===== src/rtl/multicycle_controller.sv =====
//============================================================================
// multicycle_controller
//
// Control sequencer for the multi-cycle RV64 core. One shared memory port
// serves both instruction fetch and data access, so every instruction is
// stepped through FETCH -> DECODE -> EXECUTE/ADDR -> MEM -> WRITEBACK and
// this block drives every datapath strobe along the way.
//
// Optional feature macro:
//   PERF_CNT_EN  when defined, builds the cycle/retired-instruction
//                performance counters; when undefined both counter
//                outputs are tied to zero and no counter flops exist.
//
// Parameters:
//   MEM_WAIT_MAX  wait cycles tolerated in a memory state before the
//                 access is declared timed out (1..255)
//   CNT_WIDTH     width of the performance counters
//
// Ports:
//   clk           system clock, rising edge
//   reset         synchronous, active-high reset
//   opcode        instruction[6:0] from the instruction register
//   zero          ALU zero flag (branch condition)
//   mem_ready     memory finished the current access this cycle
//   halt_req      external halt request, honoured only between instructions
//   pc_write      load PC
//   pc_source     0 = PC+4, 1 = branch target
//   ir_write      load instruction register
//   mem_read      memory read strobe
//   mem_write     memory write strobe
//   mem_addr_sel  0 = PC address, 1 = ALU result
//   alu_src_b     0 = rs2, 1 = immediate
//   alu_op        00 add, 01 sub/compare, 10 funct-decoded
//   reg_write     register file write enable
//   mem_to_reg    0 = ALU result, 1 = memory data
//   state         current state encoding
//   halted        high while in HALT
//   error         sticky, high in ERROR
//   mem_timeout   sticky, ERROR was reached through a memory timeout
//   cycle_count   non-reset, non-ERROR cycles (PERF_CNT_EN only)
//   instr_count   retired instructions (PERF_CNT_EN only)
//============================================================================
module multicycle_controller #(
    parameter int MEM_WAIT_MAX = 15,
    parameter int CNT_WIDTH    = 32
) (
    input  logic                 clk,
    input  logic                 reset,
    input  logic [6:0]           opcode,
    input  logic                 zero,
    input  logic                 mem_ready,
    input  logic                 halt_req,
    output logic                 pc_write,
    output logic                 pc_source,
    output logic                 ir_write,
    output logic                 mem_read,
    output logic                 mem_write,
    output logic                 mem_addr_sel,
    output logic                 alu_src_b,
    output logic [1:0]           alu_op,
    output logic                 reg_write,
    output logic                 mem_to_reg,
    output logic [3:0]           state,
    output logic                 halted,
    output logic                 error,
    output logic                 mem_timeout,
    output logic [CNT_WIDTH-1:0] cycle_count,
    output logic [CNT_WIDTH-1:0] instr_count
);

    typedef enum logic [3:0] {
        ST_FETCH  = 4'd0,
        ST_DECODE = 4'd1,
        ST_EXEC_R = 4'd2,
        ST_EXEC_I = 4'd3,
        ST_ADDR   = 4'd4,
        ST_MEM_RD = 4'd5,
        ST_MEM_WR = 4'd6,
        ST_WB_ALU = 4'd7,
        ST_WB_MEM = 4'd8,
        ST_BRANCH = 4'd9,
        ST_HALT   = 4'd10,
        ST_ERROR  = 4'd11
    } state_t;

    localparam logic [6:0] OP_R_TYPE = 7'b0110011;
    localparam logic [6:0] OP_I_TYPE = 7'b0010011;
    localparam logic [6:0] OP_LOAD   = 7'b0000011;
    localparam logic [6:0] OP_STORE  = 7'b0100011;
    localparam logic [6:0] OP_BRANCH = 7'b1100011;

    localparam logic [1:0] ALU_ADD   = 2'b00;
    localparam logic [1:0] ALU_SUB   = 2'b01;
    localparam logic [1:0] ALU_FUNCT = 2'b10;

    localparam int              WAIT_W     = 8;
    localparam logic [WAIT_W-1:0] WAIT_LIMIT = WAIT_W'(MEM_WAIT_MAX);

    state_t              state_q;
    state_t              state_d;
    logic [WAIT_W-1:0]   wait_q;
    logic                exec_imm_q;
    logic                error_q;
    logic                timeout_q;
    logic                timeout_hit;
    logic                mem_wait_active;

    // State register. Reset dominates everything; otherwise the next state
    // computed by the combinational block below is taken every cycle.
    always_ff @(posedge clk) begin
        if (reset) begin
            state_q <= ST_FETCH;
        end else begin
            state_q <= state_d;
        end
    end

    // Memory wait counter. It counts cycles spent in a memory state without
    // mem_ready and is cleared on every state change, so each access gets
    // its own fresh timeout window. A zero count in FETCH also marks the
    // first cycle of a fetch, which is the only point where a halt request
    // may be honoured.
    always_ff @(posedge clk) begin
        if (reset) begin
            wait_q <= '0;
        end else if (state_d != state_q) begin
            wait_q <= '0;
        end else if (mem_wait_active && !mem_ready) begin
            wait_q <= wait_q + WAIT_W'(1);
        end
    end

    // WB_ALU keeps the ALU operand selection of the EXEC state before it so
    // the result stays stable while the register file writes it. This flag
    // remembers whether that EXEC state used the immediate.
    always_ff @(posedge clk) begin
        if (reset) begin
            exec_imm_q <= 1'b0;
        end else if (state_q == ST_EXEC_R) begin
            exec_imm_q <= 1'b0;
        end else if (state_q == ST_EXEC_I) begin
            exec_imm_q <= 1'b1;
        end
    end

    // Sticky error flags. Both are set on the transition into ERROR and
    // only reset can clear them; mem_timeout additionally records that the
    // cause was a memory access that never completed.
    always_ff @(posedge clk) begin
        if (reset) begin
            error_q   <= 1'b0;
            timeout_q <= 1'b0;
        end else begin
            if (state_d == ST_ERROR) begin
                error_q <= 1'b1;
            end
            if (timeout_hit) begin
                timeout_q <= 1'b1;
            end
        end
    end

    // Next-state and strobe decode. Strobes are mostly Moore (state only),
    // but the fetch/memory completion strobes react to mem_ready and the
    // branch PC write follows the zero flag in the same cycle. While reset
    // is high every strobe is held low regardless of the current state.
    // The timeout check runs after the per-state decode so that mem_ready
    // arriving on the last permitted cycle still completes the access.
    always_comb begin
        state_d         = state_q;
        pc_write        = 1'b0;
        pc_source       = 1'b0;
        ir_write        = 1'b0;
        mem_read        = 1'b0;
        mem_write       = 1'b0;
        mem_addr_sel    = 1'b0;
        alu_src_b       = 1'b0;
        alu_op          = ALU_ADD;
        reg_write       = 1'b0;
        mem_to_reg      = 1'b0;
        timeout_hit     = 1'b0;
        mem_wait_active = 1'b0;

        if (!reset) begin
            case (state_q)
                ST_FETCH: begin
                    if ((wait_q == '0) && halt_req) begin
                        state_d = ST_HALT;
                    end else begin
                        mem_read        = 1'b1;
                        mem_addr_sel    = 1'b0;
                        mem_wait_active = 1'b1;
                        if (mem_ready) begin
                            ir_write  = 1'b1;
                            pc_write  = 1'b1;
                            pc_source = 1'b0;
                            alu_op    = ALU_ADD;
                            state_d   = ST_DECODE;
                        end
                    end
                end

                ST_DECODE: begin
                    case (opcode)
                        OP_R_TYPE: state_d = ST_EXEC_R;
                        OP_I_TYPE: state_d = ST_EXEC_I;
                        OP_LOAD,
                        OP_STORE:  state_d = ST_ADDR;
                        OP_BRANCH: state_d = ST_BRANCH;
                        default:   state_d = ST_ERROR;
                    endcase
                end

                ST_EXEC_R: begin
                    alu_src_b = 1'b0;
                    alu_op    = ALU_FUNCT;
                    state_d   = ST_WB_ALU;
                end

                ST_EXEC_I: begin
                    alu_src_b = 1'b1;
                    alu_op    = ALU_FUNCT;
                    state_d   = ST_WB_ALU;
                end

                ST_ADDR: begin
                    alu_src_b = 1'b1;
                    alu_op    = ALU_ADD;
                    state_d   = (opcode == OP_LOAD) ? ST_MEM_RD : ST_MEM_WR;
                end

                ST_MEM_RD: begin
                    mem_read        = 1'b1;
                    mem_addr_sel    = 1'b1;
                    alu_src_b       = 1'b1;
                    alu_op          = ALU_ADD;
                    mem_wait_active = 1'b1;
                    if (mem_ready) begin
                        state_d = ST_WB_MEM;
                    end
                end

                ST_MEM_WR: begin
                    mem_write       = 1'b1;
                    mem_addr_sel    = 1'b1;
                    alu_src_b       = 1'b1;
                    alu_op          = ALU_ADD;
                    mem_wait_active = 1'b1;
                    if (mem_ready) begin
                        state_d = ST_FETCH;
                    end
                end

                ST_WB_ALU: begin
                    reg_write  = 1'b1;
                    mem_to_reg = 1'b0;
                    alu_src_b  = exec_imm_q;
                    alu_op     = ALU_FUNCT;
                    state_d    = ST_FETCH;
                end

                ST_WB_MEM: begin
                    reg_write  = 1'b1;
                    mem_to_reg = 1'b1;
                    state_d    = ST_FETCH;
                end

                ST_BRANCH: begin
                    alu_src_b = 1'b0;
                    alu_op    = ALU_SUB;
                    pc_source = 1'b1;
                    pc_write  = zero;
                    state_d   = ST_FETCH;
                end

                ST_HALT: begin
                    if (!halt_req) begin
                        state_d = ST_FETCH;
                    end
                end

                ST_ERROR: begin
                    state_d = ST_ERROR;
                end

                default: begin
                    state_d = ST_ERROR;
                end
            endcase

            if (mem_wait_active && !mem_ready && (wait_q == WAIT_LIMIT)) begin
                timeout_hit = 1'b1;
                state_d     = ST_ERROR;
            end
        end
    end

    assign state       = state_q;
    assign halted      = (state_q == ST_HALT);
    assign error       = error_q;
    assign mem_timeout = timeout_q;

`ifdef PERF_CNT_EN
    logic [CNT_WIDTH-1:0] cycle_q;
    logic [CNT_WIDTH-1:0] instr_q;
    logic                 retire;

    // An instruction retires on any transition back into FETCH that ends
    // an instruction; leaving HALT is not a retirement.
    assign retire = (state_q == ST_WB_ALU) ||
                    (state_q == ST_WB_MEM) ||
                    (state_q == ST_BRANCH) ||
                    ((state_q == ST_MEM_WR) && mem_ready);

    // Performance counters. Both wrap naturally; the cycle counter freezes
    // once the machine is parked in ERROR so the values describe the run
    // that led up to the fault.
    always_ff @(posedge clk) begin
        if (reset) begin
            cycle_q <= '0;
            instr_q <= '0;
        end else begin
            if (state_q != ST_ERROR) begin
                cycle_q <= cycle_q + CNT_WIDTH'(1);
            end
            if (retire) begin
                instr_q <= instr_q + CNT_WIDTH'(1);
            end
        end
    end

    assign cycle_count = cycle_q;
    assign instr_count = instr_q;
`else
    assign cycle_count = '0;
    assign instr_count = '0;
`endif

endmodule


===== config.mk =====
export PLATFORM = asap7
export DESIGN_NAME = multicycle_controller
export DESIGN_NICKNAME = d
export VERILOG_FILES = /design/src/rtl/multicycle_controller.sv
export SDC_FILE = /design/constraint.sdc
export NUM_CORES = 1
export LEC_CHECK = 0
export ABC_CLOCK_PERIOD_IN_PS = 214
export BUFFER_PORTS_ARGS = -buffer_cell BUFx2_ASAP7_75t_R
export CAP_MARGIN = 30
export CORE_UTILIZATION = 43
export CORNER = BC
export DETAILED_ROUTE_END_ITERATION = 6
export PLACE_DENSITY = 0.79
export RECOVER_POWER = 25
export SYNTH_ARGS = -nofsm -noshare
export SYNTH_HDL_FRONTEND = slang
export SYNTH_SLANG_ARGS = --single-unit

===== constraint.sdc =====
# times in ps, capacitances in fF
create_clock -name clk -period 214 [get_ports clk]
set_input_delay 42.8 -clock clk [delete_from_list [all_inputs] [get_ports clk]]
set_output_delay 42.8 -clock clk [all_outputs]
set_load 0.5 [all_outputs]

# Word level (Yosys, flattened, before mapping)
# Index checks and enable logic that the tools add are counted.
# W data, S select, Z words.
[classes]
eq_ne = 18
addsub = 1
n_mux = 38
n_reduce_logical = 16
[ops]
columns = ["operator", "n"]
rows = [
  ["$pmux W4 S8", 1],
  ["$mux W4", 7],
  ["$mux W1", 22],
  ["$eq A4 B3 Y1 const B", 4],
  ["$eq A4 B4 Y1 const B", 4],
  ["$pmux W4 S4", 1],
  ["$eq A7 B6 Y1 const B", 2],
  ["$reduce_or A2 Y1", 6],
  ["$add A8 B1 Y8 const B", 1],
  ["$eq A4 B2 Y1 const B", 2],
  ["$eq A8 B4 Y1 const B", 1],
  ["$logic_not A8 Y1", 1],
  ["$pmux W1 S2", 4],
  ["$eq A7 B2 Y1 const B", 1],
  ["$eq A7 B5 Y1 const B", 1],
  ["$eq A7 B7 Y1 const B", 1],
  ["$reduce_or A3 Y1", 2],
  ["$eq A4 B1 Y1 const B", 1],
  ["$logic_and A1 B1 Y1", 4],
  ["$logic_not A4 Y1", 1],
  ["$mux W2", 2],
  ["$ne A4 B4 Y1", 1],
  ["$pmux W2 S2", 1],
  ["$reduce_or A4 Y1", 1],
  ["$logic_not A1 Y1", 1],
]
[totals]
in_bits = 12
out_inout_bits = 82
word_cells = 78
reg_bits = 15

# Logic depth before layout (Yosys ltp)
# Gate-level depths: netlist of the first run.
[logic_depth]
word_depth = 11
ltp_mapped = 8
depth_no_buf = 7

# Least setup slack after synthesis of the first run
# No wires, ideal clock.
[synth_timing]
path_type = "register to register"
start = "reg wait_q[0]"
end = "reg wait_q[1]"
path_buffers = 0
path_stages_with_launch = 8
t_arrival_ps = 213.4
required_ps = 198.6
setup_ps = 15.4
path_slack_ps = -14.8
synth_period_minus_slack_ps = 228.8
path_cell_list = "DFFHQNx1 -> AND5x2 -> OR3x1 -> AO211x2 -> AND4x2 -> OA22x2 -> AO31x2 -> AND4x2"
[synth_via]
elab_chain_cells = 11
word_cells_on_any_way = 17
cone_classes = "1 x add/sub; 2 x eq/ne; 8 x mux; 6 x reduce/logical"
[synth_rtl]
columns = ["element", "line", "text"]
rows = [
  ["start, declared", "101", "logic [WAIT_W-1:0] wait_q;"],
  ["start signal, assigned", "129", "wait_q <= wait_q + WAIT_W'(1);"],
  ["$logic_not A8 Y1", "187", "if ((wait_q == '0) && halt_req) begin"],
  ["$logic_and A1 B1 Y1", "187", ""],
  ["$mux W1", "187", ""],
  ["$pmux W1 S2", "185", "case (state_q)"],
  ["$mux W1", "184", "if (!reset) begin"],
  ["$logic_and A1 B1 Y1 (2 in a row)", "291", "if (mem_wait_active && !mem_ready && (wait_q == WAIT_LIMIT)) begin"],
  ["$mux W4", "291", ""],
  ["$mux W4", "184", ""],
  ["$ne A4 B4 Y1", "126", "end else if (state_d != state_q) begin"],
  ["$reduce_or A2 Y1 (no line)", "-", ""],
]
# Several ways; a longest one is shown, not always the timed one. The select of a mux whose other input is x is not followed.
# A chain may end at the register's enable or synchronous reset.

# Worst setup path in the final report of the first run
[layout_timing]
start = "reg state_q[0] (netlist: state[0])"
end = "reg wait_q[1]"
[layout_via]
elab_chain_cells = 10
word_cells_on_any_way = 30
cone_classes = "11 x eq/ne; 11 x mux; 8 x reduce/logical"
[layout_rtl]
columns = ["element", "line", "text"]
rows = [
  ["start, declared", "99", "state_t state_q;"],
  ["start signal, assigned", "114", "state_q <= state_d;"],
  ["$eq A4 B3 Y1", "185", ""],
  ["$reduce_or A2 Y1 (no line)", "-", ""],
  ["$pmux W1 S2", "185", ""],
  ["$mux W1", "184", ""],
  ["$logic_and A1 B1 Y1 (2 in a row)", "291", ""],
  ["$mux W4", "291", ""],
  ["$mux W4", "184", ""],
  ["$ne A4 B4 Y1", "126", ""],
  ["$reduce_or A2 Y1 (no line)", "-", ""],
]
# Several ways; a longest one is shown, not always the timed one. The select of a mux whose other input is x is not followed.

==> run_results.csv, run 1 <==
group,metric,value,unit
outcome,status,"finished, violations left",
outcome,violations,"setup timing",
layout,layout-drive-gt1-share,46.0,%
sta,period_share,106,%
pwr,max-vdd-ir-drop,0.00533,V
worst_setup_path,max_stage_delay,52,ps
clocking,cts_made_buffers,3,
worst_setup_path,r2r_start,"state[0]",
sta,final.setup.tns,-96.9,ps
synth,synth_comb_area_leader,"simple AND/OR/NAND/NOR gates",
clocking,clock_latency,32,ps
floorplanning,dieArea,85.1,um2
floorplanning,die_w,9.23,um
layout,final_common_cell,"TIELOx1",
worst_setup_path,reg2reg_to,"wait_q[1]",
sta,slew_headroom,87.3,%
detailed_routing,route.m3.wl,226,um
floorplanning,rows,26,
synth,synthCells,208,
synth,yosysTopAreaCellShare,22.4,%
synth,synth_top_area_cell,"BUFx2",
detailed_routing,viasPerCell,5.48,
detailed_routing,wl_m2,183,um
placement,postPlaceCellArea,27.4,um2
detailed_routing,drtPass1Iterations,3,
grt,grtUsageTotal,7.25,%
worst_setup_path,r2r_cells,8,
synth,ys_types,40,
synth,synth_area_leaders,"BUFx2 (22%), DFFHQNx1 (19%), AND3x1 (4.7%), AND4x1 (3.6%), AOI21x1 (3.6%)",
clocking,hold_buffers,0,
layout,syn2layout_area_growth,30.6,%
detailed_routing,top_layer,"M5",
hold_path,worstHoldPathType,"in -> reg",
synth,syn_area,22.5,um2
worst_setup_path,crit_path_end_kind,"flip-flop",
synth,avgSynthCellArea,0.108,um2
placement,place.gp.congestion,0.521,
pwr,total_power,779,uW
grt,grt_pass1_wl,816,um
hold_path,worstHoldEndpoint,"state[0]",
synth,ys_ff_latch,15,
layout,n_antenna_cell,0,
clocking,clockBufferDepth,2,
sta,rsz0062_at_grt,"true",
synth,synth_xor_area_share,4.35,%
worst_setup_path,path_common_cell,"AND4x2",
clocking,path_clk_slew,21,ps
worst_setup_path,cp_cell_sequence,"BUFx6f, INVx5, AND4x1, AOI221x1, AND4x2, AO221x1, NOR3x2, AND4x2",
synth,yosysSeqAreaShare,19.5,%
detailed_routing,routed_wl,506,um
synth,yosys.area_share.simple,29.9,%
placement,dpl.cell_count,325,
detailed_routing,dr_wl_m4,72,um
clocking,tritoncts,"done",
placement,dpl.hpwl,420,um
layout,stdcell_area,29.3,um2
pwr,leakage,19.7,nW
detailed_routing,wl_per_cell,1.50,um
floorplanning,fp.dieH,9.23,um
clocking,cts_sinks,15,
floorplanning,core_area,50.4,um2
hold_path,min_from,"reset",
hold_path,hold_depth,3,
worst_setup_path,startpoint_type,"flip-flop",
placement,port_buffers,29,
worst_setup_path,critPathKind,"reg -> reg",
synth,synth_compound_area_share,17.3,%
worst_setup_path,cp_max_fo,8,
grt,grt_start_max_net_pins,10,
sta,worst_pin_slew,40.5,ps
synth,synthAdderAreaFrac,0.584,%
detailed_routing,ant_nets,0,
sta,fin_skew,3.05,ps
clocking,htree_levels,1,
sta,worst_slack,-12.1,ps
sta,max_freq,4420,MHz
floorplanning,pin_count,94,
sta,min_period,226,ps
worst_setup_path,path_buf_inv,2,
worst_setup_path,path_delay_family,"simple AND/OR/NAND/NOR gates",
pwr,powerDensity,26600,nW/um2
synth,yosys_warnings,1,
worst_setup_path,r2r_slack,-12,ps
grt,grt_pass1_vias,1870,
detailed_routing,drc,0,
layout,stdcell_count,337,
worst_setup_path,slowest_stage,"DFFHQNx2",
worst_setup_path,cp.required,241,ps
run,max-cap-violations,0,
sta,finalHoldViolCount,0,
floorplanning,start_util,44.5,%
sta,setup_viol,11,
detailed_routing,vias,1848,
layout,nets,298,
grt,grt_overflow,0,
clocking,cts_root_buffer,"BUFx2",
layout,layout_common_cells,"TIELOx1 (64), BUFx3 (52), BUFx2 (25)",
sta,slew_viol_final,0,
worst_setup_path,arrival,253,ps
detailed_routing,drt_iter0_drc,21,
==> registers in the layout, indices dropped and copies added (netlist names) <==
| register | flops |
|---|---|
| wait_q | 8 |
| exec_imm_q | 1 |
| state | 4 |
| mem_timeout | 1 |
| error | 1 |
==> cell families (layout without fill, tap and decap cells) <==
| group | count (synthesis) | in the layout |
|---|---|---|
| compound gates | 31 | 31 |
| xor+xnor | 6 | 6 |
| fa+ha+maj | 1 | 1 |
| buf+inv | 88 | 102 |
| flops | 15 | 15 |
| other cells | 1 | 64 |
| simple gates | 66 | 66 |
==> cells in the mapped netlist, drive strengths merged <==
library cell   n
AND2           4
AND3          14
AND4          12
AND5           2
AO21           6
AO211          1
AO22           1
AO221          1
AO31           1
AOI21          7
AOI211         1
AOI221         1
BUF           74
DFFHQN        15
INV           14
MAJ            1
NAND2          7
NAND3          1
NOR2           4
NOR3           1
OA21           5
OA211          2
OA22           1
OA222          1
OAI21          3
OR2            4
OR3            9
OR4            6
OR5            2
TIELO          1
XNOR2          1
XOR2           5
==> final cells by class <==
type	instances	area [um2]
repair buffers	84	7.58
multi-input cells	104	11.8
clock buffers	4	0.452
flip-flops and latches	15	4.42
well taps	52	1.52
fillers	295	21.1
inverters	14	0.729
tie cells	64	2.80
==> worst min-delay path, stage by stage <==
cell and delay, ps:
BUFx2 15, BUFx3 15, AOI21x1 5
==> power breakdown <==
part	total (mW)	internal [mW]	switching, mW	leakage (nW)
Clock	0.0853	0.0503	0.0350	0.359
Combinational	0.540	0.294	0.246	16.8
Sequential	0.153	0.136	0.0167	2.58
==> worst max path at each step <==
stage               startpoint        end  slack [ps]  cells past startpoint
floorplan            wait_q[1]  wait_q[1]         -13                      7
CTS                  wait_q[0]   pc_write         -11                      6
finish                state[0]  wait_q[1]         -12                      8
detailed placement    halt_req  wait_q[1]         -24                      8
global placement      halt_req  wait_q[1]         -23                      8
global route         wait_q[2]   pc_write         -16                      6
==> repair_timing <==
action	in CTS	in global routing
setup buffers	5	4
resized for setup	16	10
hold endpoints to repair	0	0
pin swaps	16	8
endpoints found under the setup margin	16	17
==> metrics by stage <==
stage | utilization, % | setup slack [ps] | hold WS, ps
floorplan | - | -13.4 | 35.2
global placement | 54.4 | -23.2 | 36.3
detailed placement | 54.4 | -24.5 | 36.7
CTS | 57.0 | -11.4 | 34.7
global route | 58.2 | -16.2 | 35.3
finish | 58.2 | -12.1 | 34.9
==> routing by layer <==
metal | GRT usage, % | vias up
M1 | - | 740
M5 | 2.29 | 0
M2 | 15.1 | 915
M3 | 13.6 | 145
M4 | 4.42 | 48
M7 | 0 | -
M6 | 0 | 0
(Power assumes the default switching activity.)
==> inputs of run 2 (changes only) <==
--- a/config.mk
+++ b/config.mk
@@ -5,7 +5,7 @@
 export SDC_FILE = /design/constraint.sdc
 export NUM_CORES = 1
 export LEC_CHECK = 0
-export ABC_CLOCK_PERIOD_IN_PS = 214
+export ABC_CLOCK_PERIOD_IN_PS = 190
 export BUFFER_PORTS_ARGS = -buffer_cell BUFx2_ASAP7_75t_R
 export CAP_MARGIN = 30
 export CORE_UTILIZATION = 43
==> constraint.sdc (replaced) <==
# times in ps, capacitances in fF
create_clock -name clk -period 190 [get_ports clk]
set_input_delay 38 -clock clk [delete_from_list [all_inputs] [get_ports clk]]
set_output_delay 38 -clock clk [all_outputs]
set_load 0.5 [all_outputs]
==> run 2 against run 1 <==
Net effect: the run still ends with setup timing unresolved; sequential share of layout area down 0.25 points; largest power group unchanged; utilization rose by 0.58 points; worst hold slack worse by 10 ps; final area is 0.99% higher; via count is 3.2% higher; flip-flop and latch count is the same; die area stayed put; sequential power is 8% higher; routed wire length increased by 7.3%; setup slack got worse by 23 ps; critical path depth unchanged; combinational power increased by 16%.
==> run_results.csv, run 2 (synthesis results as in run 1) <==
group,metric,value,unit
pwr,total_power,887,uW
placement,pre_cts_ws,-49.2,ps
floorplanning,dieArea,85.1,um2
sta,period_share,119,%
hold_path,hold_depth,3,
layout,layout-drive-gt1-share,45.3,%
hold_path,worstHoldPathType,"in -> reg",
layout,syn2layout_area_growth,31.9,%
floorplanning,die_w,9.23,um
detailed_routing,drt_iter0_drc,19,
sta,fin_skew,2.46,ps
sta,slew_viol_final,0,
outcome,violations,"setup timing",
floorplanning,start_util,44.5,%
grt,grtUsageTotal,7.86,%
worst_setup_path,startpoint_type,"flip-flop",
layout,layout_common_cells,"TIELOx1 (64), BUFx3 (56), BUFx2 (24)",
clocking,cts_sinks,15,
sta,worst_slack,-35.5,ps
detailed_routing,vias,1908,
layout,nets,302,
worst_setup_path,cp.required,217,ps
grt,grt_start_max_net_pins,11,
floorplanning,core_area,50.4,um2
clocking,path_clk_slew,21,ps
sta,finalHoldViolCount,0,
worst_setup_path,critPathKind,"reg -> reg",
run,max-cap-violations,0,
sta,whs,24.6,ps
sta,rsz0062_at_grt,"true",
detailed_routing,ant_nets,0,
clocking,cts_made_buffers,3,
clocking,clock_latency,32,ps
placement,dpl.hpwl,435,um
layout,largest_reg_flops,8,
clocking,clockBufferDepth,2,
worst_setup_path,crit_path_end_kind,"flip-flop",
detailed_routing,viasPerCell,5.60,
floorplanning,rows,26,
worst_setup_path,cp_max_fo,8,
pwr,powerDensity,29900,nW/um2
grt,grt_pass1_vias,1924,
layout,seqCellArea,4.39,um2
worst_setup_path,r2r_cells,8,
layout,final_common_cell,"TIELOx1",
detailed_routing,drtPass1Iterations,3,
sta,setup_viol,22,
layout,top_register,"wait_q",
clocking,tritoncts,"done",
detailed_routing,wl_per_cell,1.59,um
detailed_routing,routed_wl,543,um
placement,postPlaceCellArea,27.6,um2
placement,port_buffers,29,
grt,grt_overflow,0,
clocking,htree_levels,1,
clocking,hold_buffers,0,
detailed_routing,wl_m2,191,um
sta,min_period,225,ps
detailed_routing,drc,0,
clocking,cts_root_buffer,"BUFx2",
layout,multiInputGateArea,11.8,um2
pwr,leakage,20.1,nW
layout,final_util,58.7,%
outcome,status,"finished, violations left",
floorplanning,fp.dieH,9.23,um
placement,place.gp.congestion,0.520,
layout,n_antenna_cell,0,
pwr,max-vdd-ir-drop,0.00653,V
sta,max_freq,4430,MHz
layout,nFillCells,306,
floorplanning,pin_count,94,
detailed_routing,dr_wl_m4,65,um
detailed_routing,route.m3.wl,261,um
grt,grt_pass1_wl,875,um
sta,slew_headroom,87.9,%
layout,stdcell_area,29.6,um2
sta,worst_pin_slew,38.7,ps
worst_setup_path,arrival,252,ps
[run 2: critical path, cell delays in order (launching register included)]
cell      delay (ps)
DFFHQNx1          43
BUFx3             18
XNOR2x1           14
OR3x2             28
AO211x2           22
OA211x2           31
AND3x2            19
NOR3x2            15
AND4x2            28
[run 2: timing repair]
action                                  CTS  global route
gates cloned                              0             0
resized for setup                        14            10
pin swaps                                14             5
setup buffers                            10             1
endpoints found under the setup margin   21            23
[run 2: stage by stage]
stage	setup TNS, ps	cells
after floorplan	-264	271
after global placement	-337	327
after detailed placement	-377	327
after CTS	-502	340
after global routing	-654	341
final	-543	341
[run 2: worst paths after layout]
| path | startpoint | endpoint | slack, ps |
|---|---|---|---|
| max reg2reg | state[0] | wait_q[3] | -35 |
| min reg2reg | mem_timeout | mem_timeout | 36 |
| max | state[0] | wait_q[3] | -35 |
| min | reset | state[0] | 25 |
[run 2: where the power goes]
group	total [mW]	internal, mW	switching (mW)
logic	0.624	0.339	0.284
clock network	0.0967	0.0567	0.0400
registers	0.166	0.152	0.0146
total	0.887	0.548	0.339
[run 2: cell type report]
| type | instances | area share (%) |
|---|---|---|
| repair buffers | 88 | 27.0 |
| clock buffers | 4 | 1.53 |
| well taps | 52 | 5.12 |
| flip-flops and latches | 15 | 14.8 |
| tie cells | 64 | 9.45 |
| multi-input cells | 104 | 39.7 |
| inverters | 14 | 2.36 |
[run 2: metal layers]
metal  vias to the layer above  GRT usage [%]  share of wire [%]
M1                         748              -                  -
M2                         960           15.5                 35
M3                         152           15.9                 48
M4                          48           4.14                 12
M5                           0           2.58                4.4
M6                           0              0                  0
M7                           -              0                  0
==> inputs of run 3 (changes only) <==
--- a/config.mk
+++ b/config.mk
@@ -10,9 +10,12 @@
 export CAP_MARGIN = 30
 export CORE_UTILIZATION = 43
 export CORNER = BC
+export CTS_CLUSTER_DIAMETER = 15
 export DETAILED_ROUTE_END_ITERATION = 6
 export PLACE_DENSITY = 0.79
 export RECOVER_POWER = 25
+export SETUP_SLACK_MARGIN = 5.0
+export SKIP_CTS_REPAIR_TIMING = 1
 export SYNTH_ARGS = -nofsm -noshare
 export SYNTH_HDL_FRONTEND = slang
 export SYNTH_SLANG_ARGS = --single-unit
==> run 3 against run 2 <==
Net effect: the flow still finishes with violations (setup timing); clock power rose by 0.8%; highest routed layer unchanged; sequential share of layout area rose by 0.30 points; non-clock buffer count fell by 3; total power fell by 3.7%; largest cell class unchanged; final cell count fell by 0.88%.
==> run_results.csv, run 3 (synthesis results as in run 1) <==
group,metric,value,unit
detailed_routing,drc,0,
clocking,htree_levels,1,
worst_setup_path,slowest_stage,"DFFHQNx1",
floorplanning,dieArea,85.1,um2
sta,setup_viol,21,
layout,nets,299,
layout,largest_reg_flops,8,
floorplanning,core_area,50.4,um2
clocking,cts_made_buffers,3,
clocking,tritoncts,"done",
worst_setup_path,arrival,191,ps
sta,max_freq,4370,MHz
layout,layout_common_cells,"TIELOx1 (64), BUFx3 (53), BUFx2 (27)",
worst_setup_path,path_buf_inv,2,
worst_setup_path,cp_cell_sequence,"BUFx6f, AND4x1, AND2x2, AND3x1, AO21x1, BUFx3",
detailed_routing,route.m3.wl,247,um
detailed_routing,viasPerCell,5.52,
detailed_routing,drtPass1Iterations,3,
layout,layout-drive-gt1-share,45.1,%
sta,rsz0062_at_grt,"true",
detailed_routing,routed_wl,524,um
layout,final_common_cell,"TIELOx1",
placement,pre_cts_ws,-49.2,ps
clocking,cts_sinks,15,
floorplanning,fp.dieH,9.23,um
clocking,clockBufferDepth,2,
sta,finalHoldViolCount,0,
outcome,status,"finished, violations left",
grt,grtUsageTotal,7.48,%
detailed_routing,ant_nets,0,
detailed_routing,wl_m2,184,um
worst_setup_path,critPathKind,"reg -> out",
worst_setup_path,crit_path_end_kind,"output port",
worst_setup_path,r2r_slack,-38,ps
clocking,path_clk_slew,22,ps
floorplanning,die_w,9.23,um
grt,grt_start_max_net_pins,12,
sta,fin_skew,2.47,ps
sta,worst_pin_slew,38.6,ps
grt,grt_pass1_vias,1862,
clocking,clock_latency,32,ps
floorplanning,pin_count,94,
placement,dpl.hpwl,435,um
worst_setup_path,max_stage_delay,47,ps
detailed_routing,wl_per_cell,1.55,um
clocking,cts_root_buffer,"BUFx2",
pwr,leakage,19.3,nW
worst_setup_path,cp_max_fo,5,
outcome,violations,"setup timing",
sta,final.setup.tns,-514,ps
layout,syn2layout_area_growth,29.7,%
sta,slew_viol_final,0,
worst_setup_path,path_delay_family,"simple AND/OR/NAND/NOR gates",
sta,min_period,229,ps
sta,slew_headroom,87.9,%
detailed_routing,dr_wl_m4,67,um
detailed_routing,vias,1867,
placement,port_buffers,29,
grt,grt_pass1_wl,838,um
pwr,max-vdd-ir-drop,0.00623,V
floorplanning,rows,26,
pwr,powerDensity,29300,nW/um2
sta,worst_slack,-38.8,ps
worst_setup_path,cp.required,152,ps
grt,grt_overflow,0,
worst_setup_path,startpoint_type,"flip-flop",
layout,n_antenna_cell,0,
hold_path,worstHoldPathType,"in -> reg",
layout,top_register,"wait_q",
run,max-cap-violations,0,
placement,place.gp.congestion,0.520,
sta,period_share,120,%
detailed_routing,drt_iter0_drc,20,
floorplanning,start_util,44.5,%
==> run 3: changes by cell type in the layout (fill, tap and decap cells not counted), sizes merged <==
cell / before / now
BUF: 92 / 89
==> run 3: report_power, final <==
part           internal (mW)  leakage (nW)  switching [mW]
clock                 0.0567         0.359          0.0408
combinational          0.315          16.4           0.273
sequential             0.152          2.54          0.0159
total                  0.524          19.3           0.330
==> run 3: area by class of cell <==
class	count	area (um2)
clock buffers	4	0.452
fillers	302	21.3
inverters	14	0.671
multi-input cells	104	11.8
flip-flops and latches	15	4.40
well taps	52	1.52
tie cells	64	2.80
repair buffers	85	7.52
==> run 3: final timing paths <==
kind / startpoint / end / depth (start not counted)
max: state[0] / pc_write / 6
min: reset / state[0] / 3
max reg2reg: wait_q[0] / wait_q[3] / 7
min reg2reg: mem_timeout / mem_timeout / 1
==> run 3: per-layer routing <==
| metal | track usage, % | up-vias | share of wire [%] |
|---|---|---|---|
| M3 | 14.6 | 148 | 47 |
| M4 | 4.14 | 47 | 13 |
| M5 | 2.58 | 0 | 4.6 |
| M2 | 15.1 | 930 | 35 |
| M1 | - | 742 | - |
| M6 | 0 | 0 | 0 |
| M7 | 0 | - | 0 |
==> run 3: worst register-to-register path, delay by kind of cell, from the launching register on <==
| kind | cells | stage delay [ps] |
|---|---|---|
| DFF | 1 | 48 |
| AOI/OAI and AO/OA | 3 | 69 |
| and+or+nand+nor | 4 | 107 |
==> run 3: per-stage QoR <==
stage / hold WS (ps) / area, um2 / cells / power [mW] / util [%]
floorplan: 35.2 / 25.2 / 271 / 0.556 / -
CTS: 24.1 / 28.0 / 331 / 0.806 / 55.6
global placement: 36.1 / 27.6 / 327 / 0.708 / 54.7
finish: 24.1 / 29.1 / 338 / 0.854 / 57.8
global route: 24.4 / 29.1 / 338 / 0.880 / 57.8
detailed placement: 36.4 / 27.6 / 327 / 0.711 / 54.7
